$ cat config.mk
export PLATFORM = ihp-sg13g2
export DESIGN_NAME = ledwalk_ctrl_flat
export DESIGN_NICKNAME = d
export VERILOG_FILES = /design/src/rtl/ledwalk_pkg.sv /design/src/rtl/ledwalk_if.sv /design/src/rtl/ledwalk_decode.sv /design/src/rtl/ledwalk_ctrl.sv /design/src/flat_wrapper.sv
export SDC_FILE = /design/constraint.sdc
export NUM_CORES = 1
export LEC_CHECK = 0
export BUFFER_PORTS_ARGS = -buffer_cell sg13g2_buf_2
export CAP_MARGIN = 25
export CORE_MARGIN = 20
export CORE_UTILIZATION = 45
export DETAILED_ROUTE_END_ITERATION = 6
export SLEW_MARGIN = 20
export SYNTH_ARGS = -nofsm -noshare
export SYNTH_HDL_FRONTEND = slang
export SYNTH_HIERARCHICAL = 1
export SYNTH_SLANG_ARGS = --single-unit
$ cat constraint.sdc
create_clock -name i_clk -period 3.26 [get_ports i_clk]
set_input_delay 0 -clock i_clk [delete_from_list [all_inputs] [get_ports i_clk]]
set_output_delay 0 -clock i_clk [all_outputs]
set_load 0.02 [all_outputs]
$ cat src/rtl/ledwalk_pkg.sv
// ledwalk_pkg: command/mode/state encodings and index-width helper for the LED walker.
package ledwalk_pkg;
   typedef enum logic [1:0] {OP_STOP, OP_START, OP_SET_DIV, OP_SET_MODE} op_e;
   typedef enum logic [1:0] {M_BOUNCE, M_WRAP_UP, M_WRAP_DOWN} mode_e;
   typedef enum logic {S_IDLE, S_RUN} state_e;
   function automatic int iw(input int n);
      return n < 2 ? 1 : $clog2(n);
   endfunction
   function automatic mode_e to_mode(input logic [1:0] c);
      return c == 2'd3 ? M_BOUNCE : mode_e'(c);
   endfunction
endpackage

$ cat src/rtl/ledwalk_if.sv
// ledwalk_if: valid/ready command port of the LED walker.
interface ledwalk_if #(parameter int DIVW = 24);
   logic            i_cmd_valid;
   logic            o_cmd_ready;
   logic [1:0]      i_cmd_op;
   logic [DIVW-1:0] i_cmd_data;
   modport master (output i_cmd_valid, i_cmd_op, i_cmd_data, input o_cmd_ready);
   modport slave (input i_cmd_valid, i_cmd_op, i_cmd_data, output o_cmd_ready);
endinterface

$ cat src/rtl/ledwalk_decode.sv
// ledwalk_decode: registers the LED bus from the next index; LEDWALK_CTRL_TRAIL_EN adds a
// second lit LED at the previous position.
module ledwalk_decode
   import ledwalk_pkg::*;
#(
   parameter int NLEDS = 8,
   localparam int IW = iw(NLEDS)
) (
   input  logic             i_clk,
   input  logic             i_reset,
   input  logic [IW-1:0]    i_idx_nxt,
`ifdef LEDWALK_CTRL_TRAIL_EN
   input  logic [IW-1:0]    i_idx,
   input  logic             i_step,
   input  logic             i_clr,
`endif
   output logic [NLEDS-1:0] o_led
);
`ifdef LEDWALK_CTRL_TRAIL_EN
   logic [IW-1:0]    prev_q, prev_d;
   logic             tv_q, tv_d;
   logic [NLEDS-1:0] led_d;
   always_comb begin
      prev_d = i_step ? i_idx : prev_q;
      tv_d   = i_clr ? 1'b0 : (i_step || tv_q);
      led_d  = (NLEDS'(1) << i_idx_nxt) | (tv_d ? NLEDS'(1) << prev_d : '0);
   end
   always_ff @(posedge i_clk) begin
      if (i_reset) begin
         prev_q <= '0;
         tv_q   <= 1'b0;
         o_led  <= NLEDS'(1);
      end else begin
         prev_q <= prev_d;
         tv_q   <= tv_d;
         o_led  <= led_d;
      end
   end
`else
   always_ff @(posedge i_clk) o_led <= i_reset ? NLEDS'(1) : NLEDS'(1) << i_idx_nxt;
`endif
endmodule

$ cat src/rtl/ledwalk_ctrl.sv
// ledwalk_ctrl: walking-LED sequencer with run/stop/speed/mode commands over valid/ready.
// Optional LEDWALK_CTRL_TRAIL_EN lights the previous position as a two-hot trail.
module ledwalk_ctrl
   import ledwalk_pkg::*;
#(
   parameter int NLEDS       = 8,
   parameter int DIVW        = 24,
   parameter int DEFAULT_DIV = 1000000,
   localparam int IW = iw(NLEDS)
) (
   input  logic             i_clk,
   input  logic             i_reset,
   ledwalk_if.slave         cmd,
   output logic [NLEDS-1:0] o_led,
   output logic [IW-1:0]    o_index,
   output logic             o_dir,
   output logic             o_stb,
   output logic             o_running
);
   localparam logic [IW-1:0] TOP = IW'(NLEDS - 1);
   state_e          state_q, state_d;
   mode_e           mode_q, mode_d, pmode_q, pmode_d, mode_use, new_mode;
   logic [IW-1:0]   idx_q, idx_d, nidx;
   logic            dir_q, dir_d, ndir, stb_q, pend_q, pend_d, rdy_q, rdy_d;
   logic [DIVW-1:0] div_q, div_d, cnt_q, cnt_d;
   logic            acc, run, stop, start, setdiv, setmode, step, apply, up;
   always_comb begin
      acc      = cmd.i_cmd_valid && rdy_q;
      run      = state_q == S_RUN;
      stop     = acc && cmd.i_cmd_op == OP_STOP;
      start    = acc && cmd.i_cmd_op == OP_START;
      setdiv   = acc && cmd.i_cmd_op == OP_SET_DIV;
      setmode  = acc && cmd.i_cmd_op == OP_SET_MODE;
      new_mode = to_mode(cmd.i_cmd_data[1:0]);
      step     = run && !stop && (div_q == '0 || cnt_q == div_q - 1'b1);
      apply    = pend_q && (step || stop);
      // a pending mode takes effect on the very step that applies it
      mode_use = pend_q ? pmode_q : mode_q;
      up       = mode_use == M_WRAP_UP ||
                 (mode_use == M_BOUNCE && (dir_q ? idx_q == '0 : idx_q != TOP));
      nidx     = up ? (idx_q == TOP ? '0 : idx_q + 1'b1) : (idx_q == '0 ? TOP : idx_q - 1'b1);
      ndir     = mode_use == M_WRAP_UP ? 1'b0 : mode_use == M_WRAP_DOWN ? 1'b1 :
                 up ? nidx == TOP : nidx != '0;
      state_d  = start ? S_RUN : stop ? S_IDLE : state_q;
      cnt_d    = (setdiv || step || (start && !run)) ? '0 : run ? cnt_q + 1'b1 : cnt_q;
      div_d    = setdiv ? cmd.i_cmd_data : div_q;
      mode_d   = (setmode && !run) ? new_mode : apply ? pmode_q : mode_q;
      pmode_d  = (setmode && run) ? new_mode : pmode_q;
      pend_d   = (setmode && run) || (pend_q && !apply);
      idx_d    = step ? nidx : idx_q;
      dir_d    = step ? ndir : dir_q;
      rdy_d    = !pend_d;
   end
   always_ff @(posedge i_clk) begin
      if (i_reset) begin
         state_q <= S_IDLE;
         mode_q  <= M_BOUNCE;
         pmode_q <= M_BOUNCE;
         idx_q   <= '0;
         dir_q   <= 1'b0;
         stb_q   <= 1'b0;
         pend_q  <= 1'b0;
         rdy_q   <= 1'b0;
         div_q   <= DIVW'(DEFAULT_DIV);
         cnt_q   <= '0;
      end else begin
         state_q <= state_d;
         mode_q  <= mode_d;
         pmode_q <= pmode_d;
         idx_q   <= idx_d;
         dir_q   <= dir_d;
         stb_q   <= step;
         pend_q  <= pend_d;
         rdy_q   <= rdy_d;
         div_q   <= div_d;
         cnt_q   <= cnt_d;
      end
   end
   assign cmd.o_cmd_ready = rdy_q;
   assign o_index         = idx_q;
   assign o_dir           = dir_q;
   assign o_stb           = stb_q;
   assign o_running       = run;
   ledwalk_decode #(.NLEDS(NLEDS)) u_decode (
      .i_clk     (i_clk),
      .i_reset   (i_reset),
      .i_idx_nxt (idx_d),
`ifdef LEDWALK_CTRL_TRAIL_EN
      .i_idx     (idx_q),
      .i_step    (step),
      .i_clr     (start || (setmode && !run) || apply),
`endif
      .o_led     (o_led)
   );
   a_index: assert property (@(posedge i_clk) disable iff (i_reset) 32'(o_index) < NLEDS);
`ifndef LEDWALK_CTRL_TRAIL_EN
   a_onehot: assert property (@(posedge i_clk) disable iff (i_reset) $onehot(o_led));
`endif
endmodule
$ cat src/flat_wrapper.sv
// flat-port wrapper written by rule: the top's interface ports become plain ports
module ledwalk_ctrl_flat import ledwalk_pkg::*;
#(
   parameter int NLEDS       = 8,
   parameter int DIVW        = 24,
   parameter int DEFAULT_DIV = 1000000,
   localparam int IW = iw(NLEDS)
)
  (i_clk, i_reset, o_led, o_index, o_dir, o_stb, o_running, cmd_i_cmd_valid, cmd_i_cmd_op, cmd_i_cmd_data, cmd_o_cmd_ready);
  ledwalk_if #(.DIVW(DIVW)) cmd_i ();
  input  logic i_clk;
  input  logic i_reset;
  output logic [NLEDS-1:0] o_led;
  output logic [IW-1:0] o_index;
  output logic o_dir;
  output logic o_stb;
  output logic o_running;
  input wire logic [$bits(cmd_i.i_cmd_valid)-1:0] cmd_i_cmd_valid;
  input wire logic [$bits(cmd_i.i_cmd_op)-1:0] cmd_i_cmd_op;
  input wire logic [$bits(cmd_i.i_cmd_data)-1:0] cmd_i_cmd_data;
  output wire logic [$bits(cmd_i.o_cmd_ready)-1:0] cmd_o_cmd_ready;
  assign cmd_i.i_cmd_valid = cmd_i_cmd_valid;
  assign cmd_i.i_cmd_op = cmd_i_cmd_op;
  assign cmd_i.i_cmd_data = cmd_i_cmd_data;
  assign cmd_o_cmd_ready = cmd_i.o_cmd_ready;
  ledwalk_ctrl #(.NLEDS(NLEDS), .DIVW(DIVW), .DEFAULT_DIV(DEFAULT_DIV)) u_core (.i_clk(i_clk), .i_reset(i_reset), .cmd(cmd_i), .o_led(o_led), .o_index(o_index), .o_dir(o_dir), .o_stb(o_stb), .o_running(o_running));
endmodule
======== Word-level counts from Yosys, hierarchy flattened ========
Cells that the tools add are included.
word-level totals
  word-level logic and storage cells ...... 71
  output and inout bits ................... 15
  input bits .............................. 29
  bits in registers ....................... 68
cells by class
  reductions and logical operators ........ 31
  $add $sub $neg .......................... 4
  equality and inequality tests ........... 10
  multiplexer cells ....................... 14
  shift operators ......................... 1
operators by type and width
  kind                                                                  count
  24-bit by 1-bit adder with 24-bit output, second input constant       1
  24-bit == test                                                        1
  24-bit zero test                                                      1
  24-bit by 1-bit subtractor with 24-bit output, second input constant  1
  1-bit logical AND                                                     13
  3-bit 2-to-1 mux                                                      4
  2-bit == test, second input constant                                  4
  2-bit 2-to-1 mux                                                      4
  1-bit by 3-bit left shift with 8-bit output, first input constant     1
  3-bit == test, second input constant                                  2
  1-bit logical OR                                                      6
  1-bit 2-to-1 mux                                                      6
  2-bit by 1-bit == test with 1-bit output, second input constant       2
  1-bit zero test                                                       4
  2-bit zero test                                                       2
  2-bit nonzero test                                                    2
  3-bit by 1-bit adder with 3-bit output, second input constant         1
  3-bit zero test                                                       1
  3-bit inequality test, second input constant                          1
  3-bit nonzero test                                                    1
  3-bit by 1-bit subtractor with 3-bit output, second input constant    1
  2-bit OR reduction                                                    1

======== Logic depth before layout (Yosys ltp) ========
Gate-level depths: netlist of run 1.
  depth in word-level cells ............... 11
  depth in mapped cells ................... 15

======== Modules after synthesis ========
The synthesis of run 1 kept the hierarchy.
by module, submodules not included
  module          area an instance (um^2)  cells an instance  instances  seq. area each (um^2)
  ledwalk_ctrl    7150.3                   435                1          2939.3
  ledwalk_decode  524.4                    22                 1          391.9

======== Least setup slack after synthesis of run 1 ========
Ideal clock, no wire load.
  path kind ............................... register -> register
  start ................................... register u_core.div_q[2]
  end ..................................... register u_core.u_decode.o_led[0]
  period minus slack after synthesis ...... 2.233 ns
  arrival ................................. 2.112 ns
  required time ........................... 3.138 ns
  slack ................................... 1.027 ns
  setup time .............................. 0.122 ns
  stages on the path, launching flop included .. 16
  path through ............................ dfrbpq_1 buf_16 nor4_2 nand3_1 buf_1 nor3_1 mux2_1 nor4_2 and4_1 buf_8 o21ai_1 buf_4 nand2b_1 xnor2_1 nor3_1 or2_2
between the ends
  word-level cells in the longest chain between the ends .. 6
  elaborated cells between the ends (all ways) .. 7
ends and longest elaborated chain
  what                                           line                  RTL
  start: declaration                             ledwalk_ctrl.sv:25    logic [DIVW-1:0] div_q, div_d, cnt_q, cnt_d;
  start signal: assignment                       ledwalk_ctrl.sv:64    div_q <= DIVW'(DEFAULT_DIV);
  start signal: assignment                       ledwalk_ctrl.sv:75    div_q <= div_d;
  24-bit by 1-bit subtractor with 24-bit output  ledwalk_ctrl.sv:35    step = run && !stop && (div_q == '0 || cnt_q == div_q - 1'b1);
  24-bit == test                                 ledwalk_ctrl.sv:35
  1-bit logical OR *                             ledwalk_ctrl.sv:35
  1-bit logical AND *                            ledwalk_ctrl.sv:35
  3-bit 2-to-1 mux *                             ledwalk_ctrl.sv:50    idx_d = step ? nidx : idx_q;
  via u_core.idx_d[2]                            ledwalk_ctrl.sv:23    logic [IW-1:0] idx_q, idx_d, nidx;
  1-bit by 3-bit left shift with 8-bit output *  ledwalk_decode.sv:40  always_ff @(posedge i_clk) o_led <= i_reset ? NLEDS'(1) : NLEDS'(1) << i_idx_nxt;
  end signal: assignment                         ledwalk_decode.sv:40
  end: declaration                               ledwalk_decode.sv:17  output logic [NLEDS-1:0] o_led
The timed path passes the listed nets; every way through them passes the cells marked *.
A chain may end at the register's enable or synchronous reset.

======== Final worst setup path of run 1 ========
  start ................................... register u_core.div_q[1]
  end ..................................... register u_core.u_decode.o_led[4]
The elaborated chain is that of the path after synthesis.

==> flow_metrics.py, run 1 <==
metrics = {
    "timing": {
        "setup_viol": 0,
        "period_minus_slack_ns": 2.701,
        "rsz0062_at_grt": "no",
        "finClkSkew_ns": 0.009930,
        "slew_headroom_pct": 85.85,
        "worst_pin_slew_ns": 0.3548,
        "drv_slew": 0,
        "final.setup.tns_ns": 0,
        "fanout_violations": 1,
        "hold_viol": 0,
        "period_share_pct": 82.86,
        "fmax_mhz": 370.2,
        "whs_ns": 0.03264,
    },
    "die": {
        "num_io_pins": 44,
        "core.rowCount": 33,
        "start_util_pct": 47.30,
        "core_um2": 16230,
        "dieArea_um2": 29100,
        "n_tap_cell": 0,
        "die_w_um": 170.6,
        "dieHeight_um": 170.6,
    },
    "clocking": {
        "insertion_delay_ns": 0.34,
        "htreeDepth": 4,
        "clk_pin_slew_ns": 0.03,
        "cts.path.max_buffers": 2,
        "cts_setup_buffers": 0,
        "cts_buffers": 17,
        "cts_tree": "done",
        "clockRootBuffer": "buf_4",
        "cts_num_sinks": 68,
        "hold_buffers": 30,
        "ctsResizeCount": 0,
    },
    "power": {
        "pwr-share-clk_pct": 33.9,
        "p_sw_uw": 303.5,
        "switching_share_pct": 16.35,
        "vdd_ir_drop_max_mv": 2.931,
        "internal-power_mw": 1.552,
        "p_per_area_nw_per_um2": 203.3,
        "pwr-share-comb_pct": 5.2,
        "power_leakage_nw": 483.9,
        "p_seq_share_pct": 60.9,
    },
    "final_layout": {
        "area.growth.synth_to_final_pct": 18.96,
        "fill_cells": 915,
        "antenna_cells": 0,
        "post-route-util_pct": 56.27,
        "drive_gt1_share_pct": 15.55,
        "nets": 630,
    },
    "synthesis": {
        "synth-xor-area-share_pct": 8.700,
        "synthesis.area_um2": 7675,
        "synth_mux_area_share_pct": 5.036,
        "yosys-top-cells-area": "dfrbpq_1, nand2_1, xnor2_1",
        "synth-compound-area-share_pct": 6.806,
        "syn_inst": 457,
        "yosys.area_share.simple_pct": 28.30,
        "synth_top_area_share_pct": 43.41,
        "synth_comb_area_leader": "simple AND/OR/NAND/NOR gates",
        "synth_cell_types": 36,
        "ys_warn_count": 5,
        "synth_area_per_cell_um2": 16.79,
        "synth_seq_cells": 68,
        "netlist.top_cell.by_area": "dfrbpq_1",
        "synth-seq-area-share_pct": 43.41,
    },
    "worst_setup_path": {
        "startpoint_type": "flip-flop",
        "crit_fanout": 8,
        "worstSetupPathType": "reg2reg",
        "rr_worst_depth": 11,
        "required_ns": 3.47,
        "endpoint_kind": "flip-flop",
        "ff2ff_setup_slack_ns": 0.56,
        "worstPathArrival_ns": 2.91,
    },
    "global_route": {
        "grt_max_degree": 17,
        "gr-usage-all-layers_pct": 6.696,
        "overflow": 0,
        "grt_pass1_wl_mm": 22.00,
        "first_global_vias": 3477,
        "grt_antenna_before_repair": 0,
    },
    "detailed_routing": {
        "drt-total-wl_mm": 13.64,
        "ant_nets": 0,
        "drc": 0,
        "post_drt_wl_per_cell_um": 22.32,
        "drt_first_pass_iters": 4,
        "drtIter0Drc": 142,
        "vias": 3374,
        "drt-vias-per-instance": 5.522,
    },
    "placement": {
        "place_hpwl_mm": 10.12,
        "gp_congestion": 0.4879,
        "io_buffers": 43,
    },
    "worst_hold_path": {
        "min_path_type": "in2reg",
        "min_path_cells": 5,
    },
    "status": {
        "status": "finished, violations left",
        "violations": "max-fanout violations",
    },
    "job": {
        "maxCapViolCount": 0,
    },
}
[per-stage QoR]
step / instances / power, mW / setup slack (ns) / area [um2]
5_1_grt: 611 / 1.922 / 0.2982 / 9130
4_1_cts: 611 / 1.876 / 0.5635 / 9130
2_1_floorplan: 523 / 1.198 / 1.027 / 8154
6_report: 611 / 1.856 / 0.5589 / 9130
3_5_place_dp: 552 / 1.216 / 0.5916 / 8183
3_3_place_gp: 552 / 1.215 / 0.7072 / 8183
[path summary, 6_finish.rpt]
path,from,to
worst max-delay path,u_core/div_q[1],u_core/u_decode/o_led[4]
worst min-delay path,cmd_i_cmd_valid,u_core/mode_q[1]
worst max register to register,u_core/div_q[1],u_core/u_decode/o_led[4]
worst min register to register,u_core/div_q[23],u_core/div_q[23]
[metal layers]
metal   wire, um  vias to the layer above  GRT usage, %
Metal2      7571                     1484         17.46
Metal1         -                     1837             -
Metal5         0                        -             0
Metal4       402                        0        0.1106
Metal3      5663                       53         10.09
[final cells by class]
type	count	area, um2	share of cell area (%)
Tie cell	68	493.5	5.405
Multi-Input combinational cell	339	3749	41.06
Timing Repair Buffer	92	1018	11.15
Sequential cell	68	3331	36.49
Clock inverter	12	65.32	0.7154
Inverter	15	81.65	0.8943
Clock buffer	17	391.9	4.293
[critical path: stages, from the launching register on]
cell	delay, ns
dfrbpq_1	0.22
nor4_2	0.33
nand3_1	0.36
nor3_1	0.23
mux2_1	0.21
nor4_2	0.12
and4_1	0.28
o21ai_1	0.21
nand2b_1	0.17
xnor2_1	0.22
nand2b_2	0.13
nor3_2	0.08
[power by group through the flow]
stage / Combinational, mW / Sequential [mW] / Clock, mW
after floorplan: 0.0577 / 1.14 / 0
after global placement: 0.0728 / 1.14 / 0
after detailed placement: 0.0740 / 1.14 / 0
after CTS: 0.0947 / 1.13 / 0.651
after global routing: 0.107 / 1.13 / 0.685
final: 0.0965 / 1.13 / 0.629
[flip-flops by register name, indices dropped and copies added, names as in the netlist]
name                    count
u_core/cmd.o_cmd_ready      1
u_core/pend_q               1
u_core/o_dir                1
u_core/o_running            1
u_core/mode_q               2
u_core/u_decode/o_led       8
u_core/pmode_q              2
u_core/o_index              3
u_core/div_q               24
u_core/cnt_q               24
u_core/o_stb                1
[cell usage in the layout, fill, tap and decap left out, types with 18 or more instances in the layout]
cell / count
nor3_2: 23
mux2_1: 18
tiehi: 68
nor2_1: 22
xnor2_1: 28
dfrbpq_1: 68
dlygate4sd3_1: 30
nand2_1: 64
a21oi_1: 27
inv_1: 27
buf_1: 19
xor2_1: 18
buf_2: 43
[cells by family after synthesis]
family | after synthesis
AND/OR/NAND/NOR | 219
other | 2
AO/OA/AOI/OAI | 53
buffers and inverters | 48
multiplexers | 21
flip-flops | 68
XOR/XNOR | 46
[synth_stat cells, drive strengths merged]
master,instances
and2,2
nand4,8
inv,15
buf,32
mux2,21
nor3,40
a21o,4
nand3,12
a221oi,3
dfrbpq,68
nand2,64
a21oi,27
or2,14
nor2b,10
dlygate4sd2,1
nor2,22
xnor2,28
nand3b,4
nor4,14
and4,6
or3,3
tiehi,2
nand2b,17
and3,3
xor2,18
a22oi,6
o21ai,13
Power figures use the tool's default switching activity.
==> run 2: changes to the inputs <==
==> constraint.sdc (replaced) <==
create_clock -name i_clk -period 2.5 [get_ports i_clk]
set_input_delay 0 -clock i_clk [delete_from_list [all_inputs] [get_ports i_clk]]
set_output_delay 0 -clock i_clk [all_outputs]
set_load 0.02 [all_outputs]
==> run 2 against run 1 <==
Net effect:
- the flow still finishes with violations (max-fanout violations)
- sequential share of layout area decreased by 0.38 points
- clock power is 32% higher
- register-to-register slack lost 0.39 ns
- non-clock buffer count rose by 8
- total power grew 31%
- critical path depth rose by 2
- sequential cell count unchanged
- worst setup slack got worse by 0.39 ns
- clock skew is 0.0048 ns lower
- hold slack improved by 0.17 ns
- sequential power rose by 30%
- core utilization rose by 0.59 points
- largest cell class unchanged
- largest power group unchanged
==> flow_metrics.py, run 2 (synthesis results as in run 1) <==
metrics = {
    "timing": {
        "whs_ns": 0.2014,
        "final.setup.tns_ns": 0,
        "fanout_violations": 1,
        "setup_viol": 0,
        "worst_pin_slew_ns": 0.4883,
        "period_minus_slack_ns": 2.335,
        "hold_viol": 0,
        "setup_ws_ns": 0.1647,
        "period_share_pct": 93.41,
        "rsz0062_at_grt": "no",
        "finClkSkew_ns": 0.005087,
        "slew_headroom_pct": 80.53,
        "fmax_mhz": 428.2,
        "drv_slew": 0,
    },
    "power": {
        "p_per_area_nw_per_um2": 263.6,
        "fin_total_pwr_mw": 2.432,
        "vdd_ir_drop_max_mv": 4.052,
        "power_leakage_nw": 480.6,
    },
    "die": {
        "core_um2": 16230,
        "start_util_pct": 47.30,
        "core.rowCount": 33,
        "num_io_pins": 44,
        "n_tap_cell": 0,
        "dieArea_um2": 29100,
        "die_w_um": 170.6,
        "dieHeight_um": 170.6,
    },
    "final_layout": {
        "nets": 638,
        "post-route-util_pct": 56.86,
        "top_regs": "u_core/cnt_q (24), u_core/div_q (24), u_core/u_decode/o_led (8)",
        "area.growth.synth_to_final_pct": 20.21,
        "fin_cells": 619,
        "design_area_um2": 9226,
        "mostFrequentLayoutCells": "dfrbpq_1, tiehi, nand2_1",
        "antenna_cells": 0,
        "drive_gt1_share_pct": 17.61,
    },
    "worst_setup_path": {
        "worstPathArrival_ns": 2.56,
        "worstSetupPathType": "reg2reg",
        "crit_fanout": 7,
        "required_ns": 2.72,
        "endpoint_kind": "flip-flop",
        "startpoint_type": "flip-flop",
    },
    "clocking": {
        "clockRootBuffer": "buf_4",
        "cts_num_sinks": 68,
        "clk_pin_slew_ns": 0.04,
        "cts.path.max_buffers": 2,
        "cts_tree": "done",
        "cts_buffers": 17,
        "insertion_delay_ns": 0.34,
        "htreeDepth": 4,
    },
    "global_route": {
        "gr-usage-all-layers_pct": 6.641,
        "grt_pass1_wl_mm": 21.91,
        "overflow": 0,
        "first_global_vias": 3607,
        "grt_max_degree": 17,
        "grt_antenna_before_repair": 0,
    },
    "job": {
        "maxCapViolCount": 0,
    },
    "worst_hold_path": {
        "min_path_type": "in2reg",
    },
    "placement": {
        "place_hpwl_mm": 10.02,
        "place_worst_setup_slack_ns": -0.03844,
        "gp_congestion": 0.4892,
        "dp_cells": 556,
        "post_dp_cell_area_um2": 8221,
        "io_buffers": 43,
    },
    "detailed_routing": {
        "drt-total-wl_mm": 13.56,
        "drt-vias-per-instance": 5.559,
        "ant_nets": 0,
        "drc": 0,
        "vias": 3441,
        "post_drt_wl_per_cell_um": 21.90,
        "drt_first_pass_iters": 4,
        "drtIter0Drc": 152,
    },
    "status": {
        "violations": "max-fanout violations",
        "status": "finished, violations left",
    },
}
==> run 2: what timing repair did <==
item | in CTS | in global routing
gates resized for setup | 1 | 8
setup buffers | 0 | 6
endpoints found under the setup margin | 1 | 18
hold endpoints to repair | 38 | 0
pin swaps | 0 | 4
hold buffers | 28 | 0
==> run 2: layer usage <==
layer / vias to the layer above / GRT usage, % / routed length [um]
Metal5: - / 0 / 0
Metal1: 1852 / - / -
Metal2: 1550 / 16.92 / 7538
Metal3: 39 / 10.40 / 5861
Metal4: 0 / 0 / 157
==> run 2: worst paths after layout <==
check | startpoint | endpoint | slack (ns) | cells past startpoint
worst min-delay path | cmd_i_cmd_data[21] | u_core/div_q[21] | 0.20 | 4
worst max register to register | u_core/div_q[1] | u_core/u_decode/o_led[0] | 0.16 | 13
worst min register to register | u_core/o_dir | u_core/o_dir | 0.33 | 2
worst max-delay path | u_core/div_q[1] | u_core/u_decode/o_led[0] | 0.16 | 13
==> run 2: where the power goes <==
part | internal [mW] | switching (mW)
Combinational | 0.0625 | 0.0653
Sequential | 1.47 | 0.00839
Clock | 0.497 | 0.333
==> run 2: layout make-up <==
type	count	area, um2
Multi-Input combinational cell	339	3792
Clock buffer	17	391.9
Sequential cell	68	3331
Timing Repair Buffer	100	1071
Tie cell	68	493.5
Fill cell	904	7000
Clock inverter	12	65.32
Inverter	15	81.65
==> run 2: worst max-delay path, cell delays in order (launching register included) <==
cell,delay [ns]
dfrbpq_1,0.22
nor4_2,0.18
buf_1,0.19
and4_2,0.25
mux2_1,0.12
a22oi_1,0.08
nor4_2,0.15
and4_2,0.26
o21ai_1,0.14
buf_2,0.13
xnor2_1,0.19
buf_1,0.12
nor3_1,0.04
or2_2,0.13
==> run 3: changes to the inputs <==
--- a/config.mk
+++ b/config.mk
@@ -9,6 +9,7 @@
 export CAP_MARGIN = 25
 export CORE_MARGIN = 20
 export CORE_UTILIZATION = 45
+export CTS_BUF_LIST = sg13g2_buf_4
 export DETAILED_ROUTE_END_ITERATION = 6
 export SLEW_MARGIN = 20
 export SYNTH_ARGS = -nofsm -noshare
==> run 3 against run 2 <==
Net effect:
- the flow still finishes with violations (max-fanout violations)
- final area down 1.8%
- sequential cell count unchanged
- total power down 12%
- clock skew up 0.0044 ns
- clock power down 35%
- hold slack worse by 0.16 ns
- critical path depth unchanged
- sequential power about the same
- worst setup slack worse by 0.021 ns
- critical path type unchanged
- largest power group unchanged
==> flow_metrics.py, run 3 (synthesis results as in run 1) <==
metrics = {
    "status": {
        "status": "finished, violations left",
        "violations": "max-fanout violations",
    },
    "timing": {
        "slew_headroom_pct": 80.46,
        "whs_ns": 0.04423,
        "worst_pin_slew_ns": 0.4900,
        "period_share_pct": 94.27,
        "drv_slew": 0,
        "fanout_violations": 1,
        "period_minus_slack_ns": 2.357,
        "finClkSkew_ns": 0.009484,
        "fmax_mhz": 424.3,
        "setup_ws_ns": 0.1432,
        "setup_viol": 0,
        "hold_viol": 0,
        "final.setup.tns_ns": 0,
    },
    "job": {
        "maxCapViolCount": 0,
    },
    "global_route": {
        "grt_use_metal2_pct": 16.35,
        "top_usage_layer": "Metal2",
        "overflow": 0,
        "grt.metal4_usage_pct": 0,
        "grtUsagemetal3_pct": 10.58,
        "first_global_vias": 3612,
        "grt_max_degree": 17,
        "grt_antenna_before_repair": 0,
        "grt_pass1_wl_mm": 21.71,
        "gr-usage-all-layers_pct": 6.568,
    },
    "worst_hold_path": {
        "min_path_type": "in2reg",
        "hp-start": "cmd_i_cmd_valid",
        "holdPathEnd": "u_core/o_running",
        "min_path_cells": 4,
    },
    "detailed_routing": {
        "drtIter0Drc": 146,
        "drt-vias-per-instance": 5.585,
        "drc": 0,
        "vias": 3457,
        "post_drt_wl_per_cell_um": 21.58,
        "ant_nets": 0,
        "drt_first_pass_iters": 4,
        "drt-total-wl_mm": 13.36,
    },
    "clocking": {
        "htreeDepth": 4,
        "cts.path.max_buffers": 2,
        "cts_tree": "done",
        "cts_buffers": 17,
        "clk_pin_slew_ns": 0.04,
        "insertion_delay_ns": 0.29,
        "cts_num_sinks": 68,
        "clockRootBuffer": "buf_4",
    },
    "final_layout": {
        "area.growth.synth_to_final_pct": 18.11,
        "multi_input_comb_area_um2": 3796,
        "final-seq-area_um2": 3331,
        "mostFrequentLayoutCells": "dfrbpq_1, tiehi, nand2_1",
        "drive_gt1_share_pct": 17.61,
        "fill_cells": 920,
        "top_regs": "u_core/cnt_q (24), u_core/div_q (24), u_core/u_decode/o_led (8)",
        "fin_cells": 619,
        "antenna_cells": 0,
        "nets": 638,
    },
    "die": {
        "die_w_um": 170.6,
        "core_um2": 16230,
        "start_util_pct": 47.30,
        "n_tap_cell": 0,
        "dieHeight_um": 170.6,
        "num_io_pins": 44,
        "core.rowCount": 33,
        "dieArea_um2": 29100,
    },
    "power": {
        "p_per_area_nw_per_um2": 236.1,
        "power_leakage_nw": 483.9,
        "vdd_ir_drop_max_mv": 3.228,
    },
    "placement": {
        "place_hpwl_mm": 10.02,
        "place_worst_setup_slack_ns": -0.03844,
        "gp_congestion": 0.4892,
        "io_buffers": 43,
        "dp_cells": 556,
    },
    "worst_setup_path": {
        "worstSetupPathType": "reg2reg",
        "crit_fanout": 7,
        "rr_worst_depth": 13,
        "endpoint_kind": "flip-flop",
        "required_ns": 2.67,
        "startpoint_type": "flip-flop",
        "timing.rr.start": "u_core/div_q[1]",
        "r2r-end": "u_core/u_decode/o_led[0]",
        "worstPathArrival_ns": 2.53,
        "ff2ff_setup_slack_ns": 0.14,
    },
}
## run 3: through the flow
step | power [mW] | instance area, um2 | utilization (%)
after floorplan | 1.562 | 8154 | -
after global placement | 1.586 | 8221 | 50.67
after detailed placement | 1.587 | 8221 | 50.67
after CTS | 2.156 | 8961 | 55.23
after global routing | 2.220 | 9065 | 55.86
final | 2.140 | 9065 | 55.86
## run 3: layer usage
layer / part of all wire, % / wire, um
Metal2: 56 / 7422
Metal4: 0.94 / 126
Metal3: 43 / 5784
Metal5: 0.16 / 21
## run 3: worst max-delay path: stages, from the launching register on
cell      delay, ns
dfrbpq_1       0.23
nor4_2         0.18
buf_1          0.18
and4_2         0.25
mux2_1         0.12
a22oi_1        0.08
nor4_2         0.15
and4_2         0.26
o21ai_1        0.15
buf_1          0.14
xnor2_1        0.20
buf_1          0.12
nor3_1         0.04
or2_2          0.13
## run 3: how the worst max path moves through the flow
stage / cells past startpoint / end / start / slack (ns)
2_1_floorplan: 15 / u_core/u_decode/o_led[0] / u_core/div_q[2] / 0.27
3_3_place_gp: 11 / u_core/u_decode/o_led[0] / u_core/div_q[9] / 0.13
4_1_cts: 11 / u_core/u_decode/o_led[3] / u_core/div_q[9] / 0.007
6_report: 13 / u_core/u_decode/o_led[0] / u_core/div_q[1] / 0.14
3_5_place_dp: 11 / u_core/u_decode/o_led[3] / u_core/div_q[9] / -0.04
5_1_grt: 13 / u_core/u_decode/o_led[0] / u_core/div_q[1] / -0.02
## run 3: report_power, final
group          total, mW  switching [mW]  internal [mW]
clock network      0.543           0.281          0.262
registers           1.47         0.00829           1.46
logic              0.125          0.0648         0.0604
total               2.14           0.354           1.79
## run 3: what timing repair did
item	4_1_cts	5_1_grt
setup buffers	0	8
resized for setup	1	8
hold buffers	26	0
pin swaps	0	4
setup endpoints to repair	1	18
hold endpoints to repair	36	0
## run 3: final cells by class
cell class              count  area share, %
flip-flops and latches     68          36.75
inverters                  15         0.9007
clock buffers              17          2.722
multi-input cells         339          41.87
repair buffers            100          11.59
tie cells                  68          5.444
clock inverters            12         0.7206
